[config.mk]
export PLATFORM = asap7
export DESIGN_NAME = controle_busca
export DESIGN_NICKNAME = d
export VERILOG_FILES = /design/src/rtl/redux_pkg.sv /design/src/rtl/contador_programa.sv /design/src/rtl/controle_busca.sv
export SDC_FILE = /design/constraint.sdc
export NUM_CORES = 1
export LEC_CHECK = 0
export ABC_AREA = 1
export BUFFER_PORTS_ARGS = -buffer_cell BUFx2_ASAP7_75t_R
export CAP_MARGIN = 30
export CORE_MARGIN = 1
export CORE_UTILIZATION = 55
export CORNER = BC
export DETAILED_ROUTE_END_ITERATION = 8
export PLACE_DENSITY_LB_ADDON = 0.3
export SETUP_SLACK_MARGIN = 40.0
export SLEW_MARGIN = 15
export SYNTH_ARGS = -nofsm -noshare
export SYNTH_HDL_FRONTEND = slang
export SYNTH_HIERARCHICAL = 1
export SYNTH_MINIMUM_KEEP_SIZE = 0
export SYNTH_SLANG_ARGS = --single-unit
[constraint.sdc]
# times in ps, capacitances in fF
create_clock -name clock -period 460 [get_ports clock]
set_input_delay 46 -clock clock [delete_from_list [all_inputs] [get_ports clock]]
set_output_delay 46 -clock clock [all_outputs]
set_load 1 [all_outputs]
[src/rtl/redux_pkg.sv]
// rtl/redux_pkg.sv - shared types and default address map for the instruction fetch controller
// Contents: estado_t (fetch FSM states) and the default program base/end addresses.
package redux_pkg;

    typedef enum logic [1:0] {
        OCIOSO  = 2'd0,
        BUSCA   = 2'd1,
        ENTREGA = 2'd2,
        FIM     = 2'd3
    } estado_t;

    // Default program map: each end address is exclusive (never fetched).
    localparam logic [7:0] BASE_ALG1_PAD = 8'd0;
    localparam logic [7:0] FIM_ALG1_PAD  = 8'd40;
    localparam logic [7:0] BASE_ALG2_PAD = 8'd41;
    localparam logic [7:0] FIM_ALG2_PAD  = 8'd101;

    localparam int CONTADOR_W = 16;

endpackage

[src/rtl/contador_programa.sv]
// rtl/contador_programa.sv - program counter with start load, increment, branch load and limit compare
// Ports:
//   clock, reset         rising-edge clock, asynchronous active-high reset
//   carregar             load pc with base and latch limite_novo as the limit
//   base, limite_novo    start address and exclusive end address for the load
//   avancar              accepted handshake: pc takes the next address
//   desvio_valido/alvo   branch request, only used when avancar is high
//   pc                   current fetch address
//   atinge_limite        the next address (branch or pc+1) equals the latched limit
module contador_programa
    import redux_pkg::*;
#(
    parameter logic [7:0] LIMITE_RESET = FIM_ALG1_PAD
) (
    input  logic       clock,
    input  logic       reset,
    input  logic       carregar,
    input  logic [7:0] base,
    input  logic [7:0] limite_novo,
    input  logic       avancar,
    input  logic       desvio_valido,
    input  logic [7:0] desvio_alvo,
    output logic [7:0] pc,
    output logic       atinge_limite
);

    logic [7:0] limite;
    logic [7:0] proximo;

    // Branch wins over the sequential step; the 8-bit add wraps FF -> 00.
    assign proximo = desvio_valido ? desvio_alvo : pc + 8'd1;

    // Only the advance path is compared, so a start load equal to the limit
    // never ends the program by itself.
    assign atinge_limite = (proximo == limite);

    always_ff @(posedge clock or posedge reset) begin
        if (reset) begin
            pc     <= 8'd0;
            limite <= LIMITE_RESET;
        end else if (carregar) begin
            pc     <= base;
            limite <= limite_novo;
        end else if (avancar) begin
            pc     <= proximo;
        end
    end

endmodule

[src/rtl/controle_busca.sv]
// rtl/controle_busca.sv - instruction fetch controller: fetches a program window and hands words to a consumer
// Ports:
//   clock, reset          rising-edge clock, asynchronous active-high reset
//   iniciar, programa_sel start pulse and program select (taken only in OCIOSO or FIM)
//   instrucao_in          memory word for endereco (combinational memory)
//   pronto                consumer accepts instrucao_out this cycle
//   desvio_valido/alvo    branch taken and its target, used on an accepted handshake
//   endereco              fetch address to the instruction memory
//   instrucao_out         registered instruction word
//   instrucao_valida      instrucao_out holds an unconsumed instruction
//   ocupado, fim          busy (BUSCA/ENTREGA) and finished (FIM) flags
//   contador              accepted-handshake count, present only with BUSCA_CONTADOR_EN
module controle_busca
    import redux_pkg::*;
#(
    parameter logic [7:0] BASE_ALG1 = BASE_ALG1_PAD,
    parameter logic [7:0] FIM_ALG1  = FIM_ALG1_PAD,
    parameter logic [7:0] BASE_ALG2 = BASE_ALG2_PAD,
    parameter logic [7:0] FIM_ALG2  = FIM_ALG2_PAD
) (
    input  logic                  clock,
    input  logic                  reset,
    input  logic                  iniciar,
    input  logic                  programa_sel,
    input  logic [7:0]            instrucao_in,
    input  logic                  pronto,
    input  logic                  desvio_valido,
    input  logic [7:0]            desvio_alvo,
    output logic [7:0]            endereco,
    output logic [7:0]            instrucao_out,
    output logic                  instrucao_valida,
    output logic                  ocupado,
    output logic                  fim
`ifdef BUSCA_CONTADOR_EN
    ,
    output logic [CONTADOR_W-1:0] contador
`endif
);

    estado_t    estado, estado_prox;
    logic       aceita_inicio;
    logic       aceita_entrega;
    logic       atinge_limite;
    logic [7:0] base_sel;
    logic [7:0] limite_sel;

    assign aceita_inicio  = iniciar && (estado == OCIOSO || estado == FIM);
    assign aceita_entrega = (estado == ENTREGA) && pronto;
    assign base_sel       = programa_sel ? BASE_ALG2 : BASE_ALG1;
    assign limite_sel     = programa_sel ? FIM_ALG2  : FIM_ALG1;

    contador_programa #(
        .LIMITE_RESET (FIM_ALG1)
    ) u_pc (
        .clock         (clock),
        .reset         (reset),
        .carregar      (aceita_inicio),
        .base          (base_sel),
        .limite_novo   (limite_sel),
        .avancar       (aceita_entrega),
        .desvio_valido (desvio_valido),
        .desvio_alvo   (desvio_alvo),
        .pc            (endereco),
        .atinge_limite (atinge_limite)
    );

    always_ff @(posedge clock or posedge reset) begin
        if (reset) begin
            estado <= OCIOSO;
        end else begin
            estado <= estado_prox;
        end
    end

    always_comb begin
        estado_prox = estado;
        case (estado)
            OCIOSO:  if (aceita_inicio) estado_prox = BUSCA;
            BUSCA:   estado_prox = ENTREGA;
            ENTREGA: if (pronto) estado_prox = atinge_limite ? FIM : BUSCA;
            FIM:     if (aceita_inicio) estado_prox = BUSCA;
            default: estado_prox = OCIOSO;
        endcase
    end

    // The word is captured only in BUSCA, so it stays frozen while the
    // consumer stalls in ENTREGA.
    always_ff @(posedge clock or posedge reset) begin
        if (reset) begin
            instrucao_out <= 8'd0;
        end else if (estado == BUSCA) begin
            instrucao_out <= instrucao_in;
        end
    end

    // Valid is exactly "sitting in ENTREGA": it rises one cycle after the
    // fetch address is presented and falls the cycle after acceptance.
    assign instrucao_valida = (estado == ENTREGA);
    assign ocupado          = (estado == BUSCA) || (estado == ENTREGA);
    assign fim              = (estado == FIM);

`ifdef BUSCA_CONTADOR_EN
    always_ff @(posedge clock or posedge reset) begin
        if (reset) begin
            contador <= '0;
        end else if (aceita_inicio) begin
            contador <= '0;
        end else if (aceita_entrega && contador != {CONTADOR_W{1'b1}}) begin
            contador <= contador + 1'b1;
        end
    end
`endif

endmodule

==> Word-level counts from Yosys, hierarchy flattened <==
Cells that the tools add are included.
{ "op_classes": {"n_addsub": 1, "eq_ne": 6, "muxes": 9, "reduce_logical": 8} }
{ "op_table": {"columns": ["operator", "n"], "rows": [
  ["8-bit two-way mux", 3],
  ["8-bit by 1-bit adder with 8-bit output, second input constant", 1],
  ["8-bit == test", 1],
  ["7-bit two-way mux", 1],
  ["2-bit two-way mux", 3],
  ["6-bit two-way mux", 1],
  ["2-bit one-hot mux with 3 select lines", 1],
  ["2-bit == test, second input constant", 2],
  ["2-bit by 1-bit == test with 1-bit output, second input constant", 1],
  ["1-bit logical AND", 2],
  ["2-bit logical NOT", 1],
  ["1-bit logical OR", 2],
  ["2-bit by 1-bit != test with 1-bit output, second input constant", 1],
  ["2-bit != test, second input constant", 1],
  ["2-bit AND reduction", 1],
  ["2-bit nonzero test", 1],
  ["2-bit OR reduction", 1]
]} }
{ "totals": {"reg_bits": 26, "input_bits": 22, "out_inout_bits": 19, "wordCells": 28} }

==> Logic depth before layout (Yosys ltp) <==
Gate-level depths: netlist of the first run.
{ "logic_depth": {"word_depth": 6, "ltp_mapped": 12, "ltp_nobuf": 11} }

==> Modules after synthesis <==
The synthesis of the first run kept the hierarchy.
{ "by_module_without_submodules": {"columns": ["mod", "instances", "cells_each", "area_each_um2", "seq_area_each_um2"], "rows": [
  ["contador_programa", 1, 127, 17.511, 6.065],
  ["controle_busca", 1, 58, 7.990, 3.791]
]} }

==> Worst setup path after synthesis of the first run <==
No wires, ideal clock.
{ "synth_path": {"path_type": "register -> register", "start": "register estado[1]", "end": "register u_pc.pc[3]", "setup_time_ps": 5.8, "t_arrival_ps": 218.0, "slack_ps": 236.2, "path_stages_with_launch": 10, "path_buffers": 1, "synth_period_minus_slack_ps": 223.8, "cell_sequence": "DFFASRHQNx1 > INVx4 > NOR2x2 > OR2x2 > NOR2x2 > BUFx2 > NOR2x1 > INVx1 > NOR2x1 > AO221x1"} }
{ "synth_via": {"elab_chain_cells": 4, "word_cells_on_any_way": 8, "classes_between": "eq/ne (2); mux (1); reduce/logical (5)"} }
{ "synth_lines": {"columns": ["item", "line", "rtl"], "rows": [
  ["start: declaration", "controle_busca.sv:40", "estado_t estado, estado_prox;"],
  ["start signal: assignment", "controle_busca.sv:71", "estado <= estado_prox;"],
  ["2-bit == test or 2-bit logical NOT (tied branches)", "controle_busca.sv:47", "assign aceita_inicio = iniciar && (estado == OCIOSO || estado == FIM);"],
  ["1-bit logical OR *", "controle_busca.sv:47", null],
  ["1-bit logical AND *", "controle_busca.sv:47", null],
  ["net aceita_inicio", "controle_busca.sv:41", "logic aceita_inicio;"],
  ["8-bit two-way mux or 2-bit nonzero test (tied branches)", null, null],
  ["end signal: assignment", "contador_programa.sv:42", "pc <= base;"],
  ["end signal: assignment", "contador_programa.sv:45", "pc <= proximo;"],
  ["end: declaration", "contador_programa.sv:23", "output logic [7:0] pc,"]
]} }
Mark *: on every way through the listed nets, which the timed path passes. The rest lies on a longest branch.
A chain may end at the register's enable or synchronous reset.

==> Worst setup path after layout of the first run <==
Ends and elaborated chain as after synthesis.

==> results of run 1 <==
where the power goes:
| group | leakage [nW] | switching [mW] | total [mW] | internal (mW) |
|---|---|---|---|---|
| sequential | 2.99 | 0.0517 | 0.198 | 0.146 |
| combinational | 10.6 | 0.154 | 0.297 | 0.143 |
| clock | 0.179 | 0.0264 | 0.0367 | 0.0103 |
layout make-up:
class / instances / share of cell area
flip-flops and latches: 26 / 0.323
clock buffers: 3 / 0.00717
multi-input cells: 119 / 0.424
clock inverters: 1 / 0.00239
inverters: 30 / 0.0516
well taps: 48 / 0.0459
tie cells: 35 / 0.0502
repair buffers: 40 / 0.0956
flip-flops by register name, indices dropped and copies added, names as in the netlist:
name and cells:
estado 2, instrucao_out 8, u_pc/pc 8, u_pc/limite 8
kinds of logic after synthesis:
| kind of cell | after synthesis | synth area share |
|---|---|---|
| AO/OA/AOI/OAI | 53 | 0.229 |
| flip-flops | 26 | 0.387 |
| other | 3 | 0.00515 |
| AND/OR/NAND/NOR | 59 | 0.233 |
| XOR/XNOR | 7 | 0.0452 |
| buffers and inverters | 37 | 0.101 |
routing by layer:
layer	track usage	up-vias
M4	0.0192	21
M5	0.0262	0
M3	0.124	116
M2	0.167	881
M7	0	-
M1	-	684
M6	0	0
worst max-delay path by stage:
stage,start,to,slack (ps),depth (start not counted)
2_1_floorplan,estado[1]$_DFFE_PP0P_,u_pc/pc[3]$_DFFE_PP0P_,236,9
3_5_place_dp,estado[1]$_DFFE_PP0P_,u_pc/pc[3]$_DFFE_PP0P_,188,8
6_report,estado[1]$_DFFE_PP0P_,u_pc/pc[3]$_DFFE_PP0P_,182,8
4_1_cts,estado[1]$_DFFE_PP0P_,u_pc/pc[3]$_DFFE_PP0P_,183,8
3_3_place_gp,estado[1]$_DFFE_PP0P_,u_pc/pc[3]$_DFFE_PP0P_,190,8
5_1_grt,estado[1]$_DFFE_PP0P_,u_pc/pc[3]$_DFFE_PP0P_,172,8
cells in the final DEF (no fill, tap or decap), drive strengths merged, types with 4 or more instances in the layout:
| master | n |
|---|---|
| AND2 | 11 |
| AO21 | 19 |
| AO221 | 5 |
| AOI21 | 9 |
| BUF | 43 |
| DFFASRHQN | 26 |
| INV | 31 |
| NAND2 | 7 |
| NOR2 | 35 |
| OAI21 | 15 |
| TIEHI | 27 |
| TIELO | 8 |
| XNOR2 | 4 |
==> metrics list, run 1 <==
* Final Wtd Congestion: between 0.5 and 0.6
- Max transition margin: 0.687
* Max Root-Sink Buffers: 2
- Launching point of the worst reg2reg path: estado[1]$_DFFE_PP0P_
* Final-layout worst hold slack: 16.5 ps
* Yosys cell types: 33
- The tree built by TritonCTS fans out to 26 sinks.
- At the worst endpoint, the arrival time is 313 ps.
- Number of max-slew violations in the final report: 0
- Wire length per cell after detailed routing: ~1.4 um
- Detailed-route wire length: around 400 um
- DR WL M4: ~48 um
- For this run, the register share of the synthesized area comes to 0.387.
* Count of filler cells inserted in the layout: 243
- Of the cells placed in the final design, the portion with a size suffix greater than 1 is 0.315.
- Counting I/O delays and the setup requirement, the final critical path takes around 280 ps.
- Post-cts hold buffer count: 0
* Via density per instance: between 5 and 6
* Max stage delay on crit path: between 60 and 70 ps
- Crit path capture type: flip-flop
- Buffers inserted during clock tree synthesis total 3.
* Hold violation count in the final report: 0
- The run finished with clean final reports.
- CTS built an H-tree with a depth of 1.
* Cell-by-cell listing of the critical path: INVx4 > NOR2x2 > OR2x2 > NOR2x2 > NOR2x1 > INVx1 > NOR2x1 > AO221x1
- After detailed routing, the number of remaining DRC violations is 0.
* Placed cell area: between 30 and 40 um^2
* Syn Area/Cell: around 0.14 um^2
* Storage cell area: 9.86 um^2
- Clk root buf: BUFx2_ASAP7_75t_R
- Number of core rows: 24
- The largest total area in the synthesized netlist belongs to DFFASRHQNx1_ASAP7_75t_R.
- Summed over all nets, wire length on M3 after detailed routing comes to 191 um.
* Cell area after synthesis: 25.5 um^2
* NumNets Final: about 280
- Worst setup slack for register-to-register paths: 182 ps
- TritonCTS built the clock tree.
- Core Box Area: ~44 um^2
- R2r worst-path depth: 8
- Dpl cells: 298
- CP max-delay cell: DFFASRHQNx1_ASAP7_75t_R
* Most frequently used cell type in the post-synthesis netlist: NOR2x1_ASAP7_75t_R
- Wire length of the first global-routing pass: approximately 690 um
- Clock Skews: 3.05 ps
* Prevailing post-synth register cell: DFFASRHQNx1_ASAP7_75t_R
* Summed negative setup slack over all endpoints: 0 ps
- Synthesized netlist cell count: 185
- The number of antenna diodes in the final layout is 0.
* Drt pass-1 iters: 2
- The wire-length estimate of the detail-placed layout is 344 um.
- Total area of multi-input combinational cells: around 13 um^2
- Once layout is complete, the cells apart from fillers number approximately 300.
* Sum of buffers and inverters on the critical path: 2
- Die Height: 8.81 um
- Maximum fanout along the worst path: 26
- Kind of critical path: flip-flop to flip-flop
* Setup ws final: between 150 and 200 ps
- Largest vdd supply drop: 2.67 mV
- Starting Density: 0.583
* Achievable frequency: between 3000 and 4000 MHz
* Total power per unit cell area: between 15000 and 20000 mW/mm^2
- Leakage Power: roughly 14 nW
- Final core utilization: 0.697
* Highest Signal Layer: M5
- Setup repair after global routing left no endpoint under its margin.
- Die area: about 78 um^2
- In the finished design, the share of the clock period the worst path needs comes to 0.604.
- The share of synthesized area in the top cell type comes to 0.387.
* Number of failing setup endpoints in the final timing report: 0
- Before CTS, the worst setup slack after placement is about 190 ps.
- Clock-pin slew was measured on the worst setup and hold paths at 33 ps.
- Ports: 41
- In this design, the largest share of critical-path delay is due to simple AND/OR/NAND/NOR gates.
* Maxcap violations: 0
* Insertion delay to the later sink of the worst-skew pair: approximately 37 ps
* Layout Cell Area excl Fill: approximately 31 um^2
* GRT Overall Usage: 0.0684
- Async SR Flop Fraction: 1.00
- Count of input and output buffers: 40
- Critical Path RT: just under 500 ps
* Vias post-DR: 1702
* Count of state elements after synthesis: 26
- Global routing finished with a remaining overflow of 0.
* CP Launch Type: flip-flop
* Type of the tightest min-delay check: input port to async pin
* Pin count of the biggest net entering global routing: 27
- Remaining antenna violation count: 0
- The detailed router put a total of roughly 160 um of wire on M2.
- In the synthesized netlist, the cells that appear most often are 27 x NOR2x1_ASAP7_75t_R, 26 x DFFASRHQNx1_ASAP7_75t_R, 24 x INVx1_ASAP7_75t_R.
- In the post-synthesis netlist, the biggest area contributors are DFFASRHQNx1_ASAP7_75t_R 39%, NOR2x1_ASAP7_75t_R 9.3%, OAI21x1_ASAP7_75t_R 6.9%.
- Iter 0 DRT Violations: 31
- In this run, post-CTS repair resized a total of 0 instances.
- Area growth, synth to finish: 19.6%
- Overall power of the completed layout: around 0.53 mW
- Ys Warns: 33
- After clock tree synthesis, the setup repair step added 0 buffers.
- The via count of the first global-routing pass was between 1500 and 2000.
* Die width: about 8.8 um
- Slew of the pin with the lowest slew margin: between 100 and 150 ps
- Endpoint of the most critical register-to-register path: u_pc/pc[3]$_DFFE_PP0P_
No activity file was read; power rests on OpenSTA's default activity.
==> run 2: changes to the inputs <==
--- a/config.mk
+++ b/config.mk
@@ -5,11 +5,11 @@
 export SDC_FILE = /design/constraint.sdc
 export NUM_CORES = 1
 export LEC_CHECK = 0
-export ABC_AREA = 1
+export ABC_AREA = 0
 export BUFFER_PORTS_ARGS = -buffer_cell BUFx2_ASAP7_75t_R
 export CAP_MARGIN = 30
 export CORE_MARGIN = 1
-export CORE_UTILIZATION = 55
+export CORE_UTILIZATION = 50
 export CORNER = BC
 export DETAILED_ROUTE_END_ITERATION = 8
 export PLACE_DENSITY_LB_ADDON = 0.3
==> constraint.sdc (replaced) <==
# times in ps, capacitances in fF
create_clock -name clock -period 235 [get_ports clock]
set_input_delay 23.5 -clock clock [delete_from_list [all_inputs] [get_ports clock]]
set_output_delay 23.5 -clock clock [all_outputs]
set_load 1 [all_outputs]
==> metrics list, run 2 <==
- The tool flagged a number of max-cap violations equal to 0.
- Clock slew at reported path FFs: 32 ps
- Of all cell types, the one taking the most synthesized area is DFFASRHQNx1_ASAP7_75t_R.
- Fill cells in the final layout number 268.
- After global routing the overflow that remains totals 0.
- Count of input and output buffers: 40
- Number of max-slew violations in the final report: 0
* Syn Area/Cell: around 0.14 um^2
* Layout Cell Area excl Fill: about 32 um^2
- Final hold analysis gives a worst-case slack of 2.15 ps.
* Dominant cells by area after synthesis: DFFASRHQNx1_ASAP7_75t_R 40%, OA21x2_ASAP7_75t_R 9.2%, NAND2x1_ASAP7_75t_R 6.1%
- 0 antenna diodes ended up in the layout.
* Detailed-route wire length: 462 um
- Setup ws final: -0.274 ps
* Leading cell type in the layout, fill and taps excluded: BUFx2_ASAP7_75t_R
- Placed cell area: 30.4 um^2
- Overall power of the completed layout: approximately 1.2 mW
- The cell count after synthesis came out at 179.
- Core Box Area: about 47 um^2
- The floorplan step defined a die boundary enclosing ~81 um^2.
- Derived from the worst setup path, the maximum achievable clock frequency is approximately 4300 MHz.
- Critical Path RT: around 260 ps
- The die is about 9.0 um tall.
* GRT Overall Usage: 0.0741
* Max transition margin: 0.678
- Relative to the synthesized area, the layout overhead comes to 29.3%.
* Hold path depth: 2
* HP Start: programa_sel
* Kind of critical path: flip-flop to flip-flop
- The path with the worst hold slack has its endpoint at u_pc/pc[5]$_DFFE_PP0P_.
- No sink is reached through more buffers than the 2 on the longest clock path.
- After detailed routing, the average wire length per cell comes to roughly 1.4 um.
- Yosys cell types: 34
- HPWL after detailed placement: 365 um
- Synthesized-area fraction occupied by ao, oa, aoi and oai cells: 0.258
* Ys Warns: 33
- Slew of the pin with the lowest slew margin: 103 ps
- Of the total power, the share spent switching nets is 0.373.
- Cell area after synthesis: about 24 um^2
- Row generation in the floorplan step produced 25 rows.
- Setup violations remaining at the end of the flow were counted as 1.
- Setup slack after placement: 7.14 ps
- R2r worst-path depth: 10
* Period minus WS final: 235 ps
* Hold violation count in the final report: 0
* Endpoint of the most critical register-to-register path: estado[1]$_DFFE_PP0P_
* Ratio of cells with drive above 1 in the final layout: 0.442
* Largest vdd supply drop: 6.05 mV
* Synthesized-area fraction occupied by and/or/nand/nor cells: 0.167
- Of the total synthesized cell area, the portion taken by XOR and XNOR cells is 0.0735.
- Dividing the detail-routed via count by the number of cells gives 5.84.
* Die width: between 8 and 9 um
- Internal power comes to slightly below 0.8 mW.
- Ports: 41
* Data arrival time of the critical path: between 200 and 300 ps
- Async SR Flop Fraction: 1.00
- Share of Yosys cell area claimed by the top area cell type: 0.404
* Drt pass-1 iters: 3
* Leading registers by flop count: instrucao_out: 8 flops, u_pc/limite: 8 flops, u_pc/pc: 8 flops
* Worst setup slack for register-to-register paths: -0.3 ps
* TritonCTS clock tree: built
* Part of the total power dissipated in sequential elements: 0.300
- Count of state elements after synthesis: 26
- In the layout the commonest cells are 46 x BUFx2_ASAP7_75t_R, 27 x TIEHIx1_ASAP7_75t_R, 26 x DFFASRHQNx1_ASAP7_75t_R.
- CTS placed an instance of BUFx2_ASAP7_75t_R at the clock tree root.
* Type of the tightest min-delay check: input port to flip-flop
* Crit path capture type: flip-flop
- For this configuration, the core starts out at a cell density of 0.523.
- Iter 0 DRT Violations: 35
* Net switching power: ~0.46 mW
* Comb power frac: 0.640
- Share of synthesized area occupied by flip-flops and latches: 0.404
* TritonCTS Sinks: 26
- For the final routed database, the setup TNS stands at -0.274 ps.
- Counting the buffers created by CTS gives 3.
- By area, the combinational part of the netlist is dominated by compound AO/OA/AOI/OAI gates.
- H-tree levels: 1
* Remaining antenna violation count: 0
- Wire length of the first global-routing pass: 753 um
- Outcome: complete, but fails checks
- The startpoint identified for the worst register-to-register timing path is u_pc/pc[0]$_DFFE_PP0P_.
* Prevailing post-synth register cell: DFFASRHQNx1_ASAP7_75t_R
- Unrepaired setup endpoints after global routing: yes
- By count the netlist is led by 26 x DFFASRHQNx1_ASAP7_75t_R, 26 x INVx1_ASAP7_75t_R, 22 x OA21x2_ASAP7_75t_R.
- Via count of the first global-routing pass: roughly 1800
- Insertion delay to the later sink of the worst-skew pair: 38 ps
* Pin count of the biggest net entering global routing: 17
- Along the worst path, the maximum fanout reaches 4.
- Power spread over the standard cell area amounts to around 39000 mW/mm^2.
- The checks that failed: setup timing.
* Final cycle utilization of the critical path: 1.00
- For this block, the via count after detailed routing is approximately 1900.
* Final Wtd Congestion: 0.513
- CP Launch Type: flip-flop
* NumNets Final: between 200 and 300
* Proportion of power drawn by the clock network: 0.059
- For this run, design rule violations remaining after detail routing come to 0.
- Of the total synthesized cell area, the portion taken by full adders, half adders and majority gates is 0.
- Clock Skews: approximately 3.0 ps
- For this design the static power due to leakage is around 16 nW.
-- run 2: per-stage QoR --
| step | utilization | cells |
|---|---|---|
| after floorplan | - | 211 |
| after global placement | 0.651 | 305 |
| after detailed placement | 0.651 | 305 |
| after CTS | 0.668 | 315 |
| after global routing | 0.676 | 319 |
| final | 0.676 | 319 |
-- run 2: kinds of logic (layout without fill, tap and decap cells) --
family / count (synthesis) / count (layout)
XOR/XNOR: 11 / 11
buffers and inverters: 37 / 95
AND/OR/NAND/NOR: 44 / 44
flip-flops: 26 / 26
AO/OA/AOI/OAI: 58 / 58
other: 3 / 35
-- run 2: final cells by class --
cell class	instances	area, um^2	share of cell area
inverter	28	1.30	0.0411
sequential	26	9.86	0.313
tap	50	1.46	0.0462
tie	35	1.53	0.0485
timing repair buffer	63	4.94	0.157
multi-input combinational	113	12.2	0.386
clock inverter	1	0.0729	0.00231
clock buffer	3	0.219	0.00693
-- run 2: repair_timing --
item                                    4_1_cts  5_1_grt
setup buffers                                 3        4
endpoints found under the setup margin        1       12
hold endpoints to repair                     12        0
hold buffers                                  3        0
gates resized for setup                       0        0
-- run 2: power by group through the flow --
| stage | clock network (mW) | registers, mW | logic, mW |
|---|---|---|---|
| finish | 0.0728 | 0.369 | 0.787 |
| global route | 0.0791 | 0.375 | 0.824 |
| CTS | 0.0749 | 0.372 | 0.766 |
| detailed placement | 0 | 0.379 | 0.744 |
| global placement | 0 | 0.377 | 0.739 |
| floorplan | 0 | 0.384 | 0.590 |
-- run 2: critical path, cell delays in order, from the launching register on --
cell                     delay [ps]
DFFASRHQNx1_ASAP7_75t_R          48
BUFx3_ASAP7_75t_R                20
OR3x1_ASAP7_75t_R                25
XNOR2x2_ASAP7_75t_R              22
AO32x1_ASAP7_75t_R               25
NOR2x1_ASAP7_75t_R                7
AND4x1_ASAP7_75t_R               23
AND4x2_ASAP7_75t_R               24
INVx1_ASAP7_75t_R                 6
AND2x2_ASAP7_75t_R               14
OAI21x1_ASAP7_75t_R               8
-- run 2: worst max path at each step --
stage               slack [ps]  depth (start not counted)                     to                    from
floorplan                   -8                          9  estado[1]$_DFFE_PP0P_  u_pc/pc[0]$_DFFE_PP0P_
global placement             7                         10  estado[1]$_DFFE_PP0P_  u_pc/pc[0]$_DFFE_PP0P_
detailed placement           7                         10  estado[1]$_DFFE_PP0P_  u_pc/pc[0]$_DFFE_PP0P_
CTS                          2                         10  estado[1]$_DFFE_PP0P_  u_pc/pc[0]$_DFFE_PP0P_
global route                -6                         10  estado[1]$_DFFE_PP0P_  u_pc/pc[0]$_DFFE_PP0P_
finish                    -0.3                         10  estado[1]$_DFFE_PP0P_  u_pc/pc[0]$_DFFE_PP0P_
-- run 2: per-layer routing --
| layer | wire length, um | global-route usage | vias up |
|---|---|---|---|
| M7 | 0 | 0 | - |
| M6 | 0 | 0 | 0 |
| M5 | 34 | 0.0412 | 0 |
| M4 | 34 | 0.0163 | 39 |
| M3 | 227 | 0.145 | 107 |
| M2 | 165 | 0.160 | 984 |
| M1 | - | - | 734 |
